File: src/rtl/im_pkg.sv
// Shared types and constants for the instruction-memory boot loader.
package im_pkg;

  // Loader FSM states, in the order a normal load walks through them.
  typedef enum logic [2:0] {
    IDLE   = 3'd0,
    LEN_LO = 3'd1,
    LEN_HI = 3'd2,
    DATA   = 3'd3,
    WRITE  = 3'd4,
    DONE   = 3'd5,
    ERROR  = 3'd6
  } state_t;

  localparam int IM_WORDS   = 32;
  localparam int WORD_BYTES = 4;
  localparam int INSTR_W    = 32;
  localparam int PC_W       = 16;

endpackage

File: src/rtl/im_word_assembler.sv
// Collects stream bytes LSB-first into one instruction word.
module im_word_assembler
  import im_pkg::*;
(
  input  logic               clk,
  input  logic               rst_n,
  input  logic               clear,
  input  logic               accept,
  input  logic [7:0]         byte_data,
  output logic [1:0]         byte_cnt,
  output logic [INSTR_W-1:0] word_next,
  output logic               word_full
);

  logic [INSTR_W-1:0] word_q;

  // Current partial word with the incoming byte dropped into its lane.
  always_comb begin
    word_next = word_q;
    word_next[{byte_cnt, 3'b000} +: 8] = byte_data;
  end

  assign word_full = accept && (byte_cnt == 2'(WORD_BYTES - 1));

  // Byte lane counter wraps to zero after the last byte of each word.
  always_ff @(posedge clk or negedge rst_n) begin
    if (!rst_n) begin
      word_q   <= '0;
      byte_cnt <= '0;
    end else if (clear) begin
      byte_cnt <= '0;
    end else if (accept) begin
      word_q   <= word_next;
      byte_cnt <= byte_cnt + 2'd1;
    end
  end

endmodule

File: src/rtl/im_boot_loader.sv
// Streams a length-prefixed program into instruction memory, holding the
// CPU in reset until the last word lands.
//
// Byte handshake: a byte moves on a rising edge where byte_valid and
// byte_ready are both high; byte_ready depends only on the FSM state, never
// on byte_valid, and byte_data is ignored whenever byte_valid is low.
module im_boot_loader
  import im_pkg::*;
#(
  parameter int ADDR_W      = PC_W,
  parameter int MAX_WORDS   = IM_WORDS,
  parameter int TIMEOUT_CYC = 1000000
) (
  input  logic               clk,
  input  logic               rst_n,
  input  logic               start,
  input  logic               byte_valid,
  input  logic [7:0]         byte_data,
  output logic               byte_ready,
  output logic               im_we,
  output logic [ADDR_W-1:0]  im_addr,
  output logic [INSTR_W-1:0] im_wdata,
  output logic               cpu_rst_n,
  output logic               done,
  output logic               err,
  output logic [5:0]         words_loaded,
  output logic [2:0]         dbg_state
);

  localparam int CNT_W = $clog2(TIMEOUT_CYC + 1);

  state_t             state, state_nx;
  logic [15:0]        n_len;
  logic [15:0]        n_full;
  logic [5:0]         word_idx;
  logic [CNT_W-1:0]   idle_cnt;
  logic               accept;
  logic               start_ok;
  logic               counting;
  logic               timeout;
  logic               last_word;
  logic [1:0]         byte_cnt;
  logic [INSTR_W-1:0] word_next;
  logic               word_full;

  assign accept    = byte_valid && byte_ready;
  assign start_ok  = start && (state == IDLE || state == DONE || state == ERROR);
  assign counting  = (state == LEN_LO) || (state == LEN_HI) || (state == DATA);
  assign timeout   = counting && !accept && (idle_cnt == CNT_W'(TIMEOUT_CYC - 1));
  assign n_full    = {byte_data, n_len[7:0]};
  assign last_word = (({10'd0, word_idx} + 16'd1) == n_len);
  assign dbg_state = state;

  im_word_assembler u_asm (
    .clk       (clk),
    .rst_n     (rst_n),
    .clear     (start_ok),
    .accept    (accept && (state == DATA)),
    .byte_data (byte_data),
    .byte_cnt  (byte_cnt),
    .word_next (word_next),
    .word_full (word_full)
  );

  // State register.
  always_ff @(posedge clk or negedge rst_n) begin
    if (!rst_n) state <= IDLE;
    else        state <= state_nx;
  end

  // Next-state: length header, word bytes, one write cycle per word.
  always_comb begin
    state_nx = state;
    case (state)
      IDLE:   if (start) state_nx = LEN_LO;
      LEN_LO: begin
        if (accept)       state_nx = LEN_HI;
        else if (timeout) state_nx = ERROR;
      end
      LEN_HI: begin
        if (accept) begin
          if (n_full == 16'd0)                    state_nx = DONE;
          else if (n_full > 16'(MAX_WORDS))       state_nx = ERROR;
          else                                    state_nx = DATA;
        end else if (timeout) begin
          state_nx = ERROR;
        end
      end
      DATA: begin
        if (word_full)    state_nx = WRITE;
        else if (timeout) state_nx = ERROR;
      end
      WRITE:  state_nx = last_word ? DONE : DATA;
      DONE:   if (start) state_nx = LEN_LO;
      ERROR:  if (start) state_nx = LEN_LO;
      default: state_nx = IDLE;
    endcase
  end

  // Outputs decoded purely from the current state.
  always_comb begin
    byte_ready = (state == LEN_LO) || (state == LEN_HI) || (state == DATA);
    im_we      = (state == WRITE);
    done       = (state == DONE);
    err        = (state == ERROR);
    cpu_rst_n  = (state == DONE);
  end

  // Length latch, word index, write port registers and idle timer.
  always_ff @(posedge clk or negedge rst_n) begin
    if (!rst_n) begin
      n_len        <= '0;
      word_idx     <= '0;
      words_loaded <= '0;
      idle_cnt     <= '0;
      im_addr      <= '0;
      im_wdata     <= '0;
    end else if (start_ok) begin
      word_idx     <= '0;
      words_loaded <= '0;
      idle_cnt     <= '0;
    end else begin
      if (accept)        idle_cnt <= '0;
      else if (counting) idle_cnt <= idle_cnt + 1'b1;
      if (state == LEN_LO && accept) n_len[7:0]  <= byte_data;
      if (state == LEN_HI && accept) n_len[15:8] <= byte_data;
      // Address and data are captured with the 4th byte so the write
      // presents them the very next cycle and they hold afterwards.
      if (word_full) begin
        im_addr  <= ADDR_W'({word_idx, 2'b00});
        im_wdata <= word_next;
      end
      if (state == WRITE) begin
        word_idx     <= word_idx + 6'd1;
        words_loaded <= words_loaded + 6'd1;
      end
    end
  end

endmodule

File: config.mk
export PLATFORM = asap7
export DESIGN_NAME = im_boot_loader
export DESIGN_NICKNAME = d
export VERILOG_FILES = /design/src/rtl/im_pkg.sv /design/src/rtl/im_word_assembler.sv /design/src/rtl/im_boot_loader.sv
export SDC_FILE = /design/constraint.sdc
export NUM_CORES = 1
export LEC_CHECK = 0
export BUFFER_PORTS_ARGS = -buffer_cell BUFx2_ASAP7_75t_R
export CAP_MARGIN = 20
export CELL_PAD_IN_SITES_DETAIL_PLACEMENT = 1
export CELL_PAD_IN_SITES_GLOBAL_PLACEMENT = 2
export CORE_ASPECT_RATIO = 1.5
export CORE_UTILIZATION = 36
export CORNER = TC
export CTS_CLUSTER_SIZE = 24
export DETAILED_ROUTE_END_ITERATION = 10
export PLACE_DENSITY = 0.75
export SLEW_MARGIN = 20
export SYNTH_ARGS = -nofsm -noshare
export SYNTH_HDL_FRONTEND = slang
export SYNTH_SLANG_ARGS = --single-unit
File: constraint.sdc
# times in ps, capacitances in fF
create_clock -name clk -period 350 [get_ports clk]
set_input_delay 17.5 -clock clk [delete_from_list [all_inputs] [get_ports clk]]
set_output_delay 17.5 -clock clk [all_outputs]
set_load 5 [all_outputs]
Yosys cells after proc, flatten, opt, wreduce, memory -nomap -nowiden
Index checks and enable logic that the tools add are counted.

operators by class
  add/sub/neg operators = 6
  $lt $le $gt $ge = 1
  equality and inequality tests = 10
  shift-type cells = 2
  muxes and demuxes = 19
  bitwise logic cells = 1
  reductions and logical operators = 23

operators by type and width
  cell                                                            number
  2-to-1 mux 20 bit                                               3
  bitwise mux 32 bit                                              1
  variable shift 8 x 7 -> 32 bit, first input constant            1
  indexed part select 8 x 7 -> 32 bit                             1
  2-to-1 mux 3 bit                                                8
  2-to-1 mux 6 bit                                                4
  adder 20 x 1 -> 20 bit, second input constant                   1
  == test 20 bit, second input constant                           1
  == test 7 x 16 -> 1 bit                                         1
  greater-than comparator 16 x 6 -> 1 bit, second input constant  1
  zero test 16 bit                                                1
  one-hot mux 3 bit (5 select lines)                              1
  adder 6 x 1 -> 6 bit, second input constant                     2
  == test 3 bit, second input constant                            3
  logical AND 1 bit                                               8
  AND reduction 2 bit                                             4
  adder 6 x 1 -> 7 bit, second input constant                     1
  negator 5 -> 7 bit                                              1
  == test 3 x 2 -> 1 bit, second input constant                   2
  logical OR 1 bit                                                4
  2-to-1 mux 2 bit                                                2
  nonzero test 2 bit                                              2
  == test 3 x 1 -> 1 bit, second input constant                   1
  zero test 3 bit                                                 1
  other kinds (7)                                                 7

word-level totals
  register bits = 123
  input bits = 12
  output and inout port bits = 62
  logic and storage cells = 72

Logic depth before layout (Yosys ltp)
Gate-level depths: netlist of the first run.

  depth after elaboration = 10
  depth in mapped cells = 9
  mapped depth without buffers = 6

Cells and area by module
Synthesis of the first run repeated with hierarchy kept, for this count alone.

second synthesis, totals
  cells, all modules = 728
  area, all modules = 99.567 sq um

by module, submodules not included
  module             instances  cells an instance  area an instance (sq um)  sequential area each (sq um)
  im_boot_loader     1          497                69.867                    33.738
  im_word_assembler  1          231                29.699                    12.889

Least setup slack after synthesis of the first run
Ideal clock, no wire load.

  path type = flip-flop to flip-flop
  from = register idle_cnt[0]
  to = register idle_cnt[18]
  setup time = 18.6 ps
  arrival time = 355.0 ps
  data required time = 331.4 ps
  setup slack = -23.5 ps
  stages on the path, launching flop included = 8
  path buffers = 1
  clock period less this slack = 373.5 ps
  cell sequence = DFFASRHQNx1 > OR4x1 > OR5x1 > OR5x1 > BUFx6f > OR4x1 > XOR2x2 > AND2x4

on the way
  longest elaborated chain between the ends = 4

ends and longest elaborated chain
  element                   line                   source
  start: declaration        im_boot_loader.sv:36   logic [CNT_W-1:0] idle_cnt;
  start signal: assignment  im_boot_loader.sv:124  else if (counting) idle_cnt <= idle_cnt + 1'b1;
  adder 20 x 1 -> 20 bit    im_boot_loader.sv:124
  2-to-1 mux 20 bit         im_boot_loader.sv:124
  2-to-1 mux 20 bit         im_boot_loader.sv:123  if (accept) idle_cnt <= '0;
  2-to-1 mux 20 bit         im_boot_loader.sv:118  end else if (start_ok) begin

Every way passes these cells. The select of a mux whose other input is x is not followed.
A chain may end at the register's enable or synchronous reset.

Worst setup path in the final report of the first run
  from = register state[0], in the netlist dbg_state[0]
  to = output port im_we

on the way
  longest elaborated chain between the ends = 1

ends and longest elaborated chain
  element                   line                   source
  start: declaration        im_boot_loader.sv:32   state_t state, state_nx;
  start signal: assignment  im_boot_loader.sv:68   else state <= state_nx;
  == test 3 bit             im_boot_loader.sv:103  im_we = (state == WRITE);
  end: declaration          im_boot_loader.sv:20   output logic im_we,

Every way passes these cells.

==> results of run 1 <==
[path summary, 6_finish.rpt]
kind	cells past startpoint	endpoint	slack, ps	startpoint
min reg2reg	1	idle_cnt[5]$_DFFE_PN0P_	63	idle_cnt[5]$_DFFE_PN0P_
min in group clk	4	dbg_state[0]$_DFFE_PN0P_	6	start
min	5	im_wdata[10]$_DFFE_PN0P_	5	rst_n
max	6	im_we	15	dbg_state[0]$_DFFE_PN0P_
max in group asynchronous	5	idle_cnt[9]$_DFFE_PN0P_	256	rst_n
max reg2reg	7	idle_cnt[19]$_DFFE_PN0P_	17	idle_cnt[3]$_DFFE_PN0P_
[metal layers]
| metal | GRT usage [%] | vias to the layer above |
|---|---|---|
| M2 | 16.18 | 3261 |
| M3 | 16.98 | 221 |
| M6 | 0 | 0 |
| M7 | 0 | - |
| M1 | - | 2193 |
| M4 | 2.189 | 48 |
| M5 | 2.388 | 0 |
[logic make-up (layout without fill, tap and decap cells)]
logic type,after synthesis,count (layout)
and+or+nand+nor,193,193
DFF,115,115
AOI/OAI and AO/OA,138,138
buffers and inverters,113,228
xor gates and xnor gates,16,16
other,2,125
[registers in the layout, summed over array words and instances (netlist names)]
| register | count |
|---|---|
| dbg_state | 3 |
| im_wdata | 32 |
| words_loaded | 6 |
| u_asm.word_q | 24 |
| idle_cnt | 20 |
| u_asm.byte_cnt | 2 |
| im_addr | 6 |
| word_idx | 6 |
| n_len | 16 |
[worst register-to-register path, stage by stage, from the launching register on]
cell	delay, ps
DFFASRHQNx1	61
OR4x1	45
OR5x1	52
OR5x1	60
BUFx3	29
OR3x1	34
XNOR2x1	13
AND2x2	21
[what timing repair did]
item | 4_1_cts | 5_1_grt
hold buffers | 30 | 0
endpoints found under the hold margin | 90 | 0
endpoints found under the setup margin | 0 | 1
setup buffers | 0 | 1
[final cells by class]
class / count / area, µm²
fill: 1515 / 122.6
sequential: 115 / 43.59
multi-input combinational: 347 / 34.07
timing repair buffer: 125 / 9.827
tie: 125 / 5.468
clock buffer: 25 / 4.811
tap: 136 / 3.966
inverter: 73 / 3.208
clock inverter: 5 / 0.4374
[metrics by stage]
stage	cells	hold WS, ps	setup WS (ps)	instance area [µm²]	total power [µW]
6_report	951	5.341	15.38	105.4	1880
5_1_grt	951	2.213	1.433	105.4	1951
4_1_cts	950	2.221	10.48	105.3	1894
3_5_place_dp	890	41.27	20.63	97.86	1434
3_3_place_gp	890	41.77	23.77	97.86	1421
2_1_floorplan	700	-3.663	-20.72	89.33	1263
[cells in the final DEF, fill, tap and decap left out, types with 4 or more instances in the layout]
cell	Yosys	layout
AOI21x1	9	9
BUFx6f	1	4
INVx1	73	72
BUFx3	0	29
OR2x2	12	12
OR4x1	12	12
OR3x1	25	25
OAI21x1	16	16
DFFASRHQNx1	115	115
BUFx2	39	93
AND2x2	22	22
NOR2x1	25	25
NAND2x1	65	65
AO21x1	47	47
XOR2x2	6	6
TIELOx1	1	10
AND4x1	7	7
AND3x1	18	18
OA21x2	59	59
XNOR2x2	9	9
BUFx10	0	21
TIEHIx1	1	115
[power groups by stage]
stage                     registers [µW]  logic (µW)  clock network (µW)
after floorplan                      640         622                   0
after global placement               654         767                   0
after detailed placement             656         778                   0
after CTS                            650         788                 456
after global routing                 656         825                 470
final                                646         783                 451
==> results.yml, run 1 <==
sta:
  worst_pin_slew_ps: 198.2
  clock.fmax_mhz: 2988
  post-route-period-util_pct: 95.61
  finClkSkew_ps: 4.776
  setup_viol: 0
  finalWorstPathRequiredPeriod_ps: 334.6
  report.final.slew_viol_count: 0
  rsz0062_at_grt: "no"
  setup_tns_ps: 0
  slew_headroom_pct: 38.05
  finalHoldViolations: 0
cts:
  path_clk_slew_ps: 14
  cts_tree: "built"
  cts-root-buf: "BUFx4"
  clockBufferDepth: 2
  clock-sinks: 115
  cts_resized: 0
  cts_buffers: 17
  htreeDepth: 4
  clock_latency_ps: 84
global_route:
  grt-ovfl-total: 0
  grt_pass1_wl_um: 2959
  grt_use_total_pct: 7.773
  grt_max_degree: 43
  grt_pass1_vias: 5751
placed_design:
  io_buffers: 63
  place_congestion: 0.5283
  place_hpwl_um: 1258
synthesis:
  synthFlopType: "DFFASRHQNx1"
  syn_area_um2: 83.94
  ys_ff_latch: 115
  synth_comb_area_leader: "simple AND/OR/NAND/NOR gates"
  synthXorXnorAreaFrac_pct: 3.075
  synthArstFlopShare_pct: 100.0
  synth-compound-area-share_pct: 16.71
  syn_inst: 577
  synthTopCellsByArea: "DFFASRHQNx1, OA21x2, NAND2x1"
  synth_most_common_cell: "DFFASRHQNx1"
  synth_cell_type_count: 30
  synthAdderAreaFrac_pct: 0
  avgSynthCellArea_um2: 0.1455
  synth_top_cell_by_area: "DFFASRHQNx1"
  seq_area_frac_synth_pct: 51.94
  synth_top_area_share_pct: 51.94
  yosysWarnings: 1
  yosys-top-cells-count: "DFFASRHQNx1, INVx1, NAND2x1, OA21x2, AO21x1"
  yosys.area_share.simple_pct: 20.81
drt:
  routed_wl_um: 1822
  drt_iter0_markers: 108
  dr.pass1.iters: 3
  vias_per_cell: 6.018
  m3_wirelength_um: 1006
  ant_nets: 0
  drc: 0
  wl_m4_um: 110
  highest_layer: "M5"
  num_vias: 5723
  wire_per_inst_um: 1.916
  wl_m2_um: 657
die:
  ioPinCount: 74
  die_area_um2: 299.5
  core-area_um2: 228.0
  die_h_um: 20.70
  initial_core_util_pct: 36.81
  rows: 68
  die_w_um: 14.47
pwr:
  swShare_pct: 36.78
  combPwrFrac_pct: 41.6
  p_per_area_nw_per_um2: 17840
  peakVddDrop_v: 0.003801
  power.share.sequential_pct: 34.4
  intPower_uw: 1188
  leakagePower_uw: 0.07618
  pwr-share-clk_pct: 24.0
  p_sw_uw: 691.3
critical_path:
  crit_fanout: 11
  crit_path_max_incr_delay_ps: 68
  cpLargestDelayFamily: "buffers and inverters"
  endpoint_kind: "output port"
  worst_path_max_delay_cell: "DFFASRHQNx1"
  crit_required_ps: 333
  arrival_ps: 317
  startpoint_type: "flop"
  crit_top_cell: "BUFx3"
  path_cells: "BUFx3 > AND2x2 > NAND2x1 > BUFx3 > INVx1 > BUFx2"
  worst-path-buf-inv: 4
  criticalPathCategory: "reg2out"
cells_and_area:
  synthToLayoutAreaGrowth_pct: 25.55
  drive_gt1_share_pct: 33.01
  fin_nets: 816
  final_util_pct: 46.21
  diodes: 0
flow_run:
  maxCapViolations: 0
hold_path:
  hp-class: "in2async"
run_status:
  outcome: "finished, final reports clean"
(Power assumes the default switching activity.)
==> run 2: changes to the inputs <==
GPL_ROUTABILITY_DRIVEN = 0   (was unset)
HOLD_SLACK_MARGIN = 3.0   (was unset)
PLACE_DENSITY = 0.76   (was 0.75)
==> results.yml, run 2 (synthesized netlist as in run 1, its figures left out) <==
cts:
  cts_tree: "built"
  clock-sinks: 115
  cts_buffers: 17
  path_clk_slew_ps: 15
  clock_latency_ps: 90
  cts_resized: 0
  cts-root-buf: "BUFx4"
  htreeDepth: 4
  clockBufferDepth: 2
drt:
  routed_wl_um: 1779
  drc: 0
  ant_nets: 0
  dr.pass1.iters: 3
  wl_m2_um: 664
  m3_wirelength_um: 964
  wire_per_inst_um: 1.863
  wl_m4_um: 103
  drt_iter0_markers: 137
  vias_per_cell: 6.009
  num_vias: 5739
cells_and_area:
  drive_gt1_share_pct: 33.33
  regArea_um2: 43.59
  largest_register_ff_count: 32
  diodes: 0
  synthToLayoutAreaGrowth_pct: 25.60
  final_util_pct: 46.23
  multi_input_area_um2: 34.07
  final_cell_mix: "DFFASRHQNx1, TIEHIx1, BUFx2, INVx1, NAND2x1"
  largestRegisters: "im_wdata (32), u_asm.word_q (24), idle_cnt (20)"
  nFillCells: 1542
  regMostFlops: "im_wdata"
  fin_nets: 819
global_route:
  grt_pass1_wl_um: 2912
  grt_use_total_pct: 7.649
  grt_pass1_vias: 5763
  grt-ovfl-total: 0
  grt_max_degree: 116
die:
  core-area_um2: 228.0
  initial_core_util_pct: 36.81
  die_w_um: 14.47
  rows: 68
  die_area_um2: 299.5
  ioPinCount: 74
  die_h_um: 20.70
critical_path:
  worstReg2RegEnd: "idle_cnt[18]$_DFFE_PN0P_"
  r2r-start: "idle_cnt[2]$_DFFE_PN0P_"
  arrival_ps: 410
  crit_fanout: 6
  endpoint_kind: "flop"
  startpoint_type: "flop"
  criticalPathCategory: "reg2reg"
  ff2ff_setup_slack_ps: 7
  crit_required_ps: 417
  rr_worst_depth: 6
sta:
  finalWorstPathRequiredPeriod_ps: 342.9
  finClkSkew_ps: 10.73
  setup_viol: 0
  clock.fmax_mhz: 2916
  worst_pin_slew_ps: 214.2
  fin_ws_ps: 7.071
  post-route-period-util_pct: 97.98
  slew_headroom_pct: 33.06
  finalHoldViolations: 0
  rsz0062_at_grt: "no"
  report.final.slew_viol_count: 0
hold_path:
  min_from: "byte_data[5]"
  hold_end: "im_wdata[29]$_DFFE_PN0P_"
  min_path_cells: 5
  hp-class: "in2reg"
pwr:
  peakVddDrop_v: 0.003689
  leakagePower_uw: 0.07586
  p_per_area_nw_per_um2: 17780
  power_uw: 1874
run_status:
  outcome: "finished, final reports clean"
placed_design:
  pre_cts_ws_ps: 15.84
  io_buffers: 63
  place_hpwl_um: 1227
flow_run:
  maxCapViolations: 0
run 2: changes by cell type in the layout (fill, tap and decap cells not counted), sizes merged:
| cell | change |
|---|---|
| BUF | +3 |
| INV | +1 |
run 2: worst max-delay path by stage:
stage                                         from                       end  slack [ps]  depth (start not counted)
final                      idle_cnt[2]$_DFFE_PN0P_  idle_cnt[18]$_DFFE_PN0P_           7                          6
after global routing       idle_cnt[3]$_DFFE_PN0P_  idle_cnt[18]$_DFFE_PN0P_         0.5                          6
after CTS                 dbg_state[0]$_DFFE_PN0P_                     im_we           7                          6
after floorplan            idle_cnt[0]$_DFFE_PN0P_  idle_cnt[18]$_DFFE_PN0P_         -21                          7
after detailed placement   idle_cnt[2]$_DFFE_PN0P_  idle_cnt[18]$_DFFE_PN0P_          16                          6
after global placement     idle_cnt[3]$_DFFE_PN0P_  idle_cnt[18]$_DFFE_PN0P_          19                          6
run 2: final cells by class:
class	count	share of cell area [%]
clock buffer	25	4.412
multi-input combinational	347	32.32
timing repair buffer	128	9.459
tap	136	3.762
clock inverter	6	0.4702
inverter	73	3.042
sequential	115	41.35
tie	125	5.186
run 2: worst max-delay path, stage by stage (launching register included):
cell and delay [ps]:
DFFASRHQNx1 61, OR4x1 44, OR5x1 52, OR5x1 65, OR4x1 45, XOR2x2 35
AND2x4 18
run 2: timing repair:
action                                  in CTS  in global routing
setup buffers                                0                  3
hold buffers                                29                  5
hold endpoints to repair                   166                  6
endpoints found under the setup margin       0                  1
run 2: metal layers:
metal,up-vias,part of all wire [%],track usage (%)
M1,2200,-,-
M2,3281,37,15.85
M3,202,54,16.55
M4,56,5.8,2.308
M5,0,2.6,2.496
M6,0,0,0
M7,-,0,0
run 2: power breakdown:
group	switching, µW	leakage (µW)	total, µW	internal, µW
clock	163	0.00737	439	277
combinational	431	0.0495	788	358
sequential	98.7	0.0190	647	548
total	692	0.0759	1870	1180
run 2: per-stage QoR:
step           cells  cell area, µm²  hold WS, ps  setup TNS [ps]
2_1_floorplan    700           89.33       -3.663          -52.46
5_1_grt          955           105.4        6.045               0
3_3_place_gp     887           97.54        57.84               0
6_report         955           105.4        11.30               0
3_5_place_dp     887           97.54        58.09               0
4_1_cts          947           104.8        3.414               0
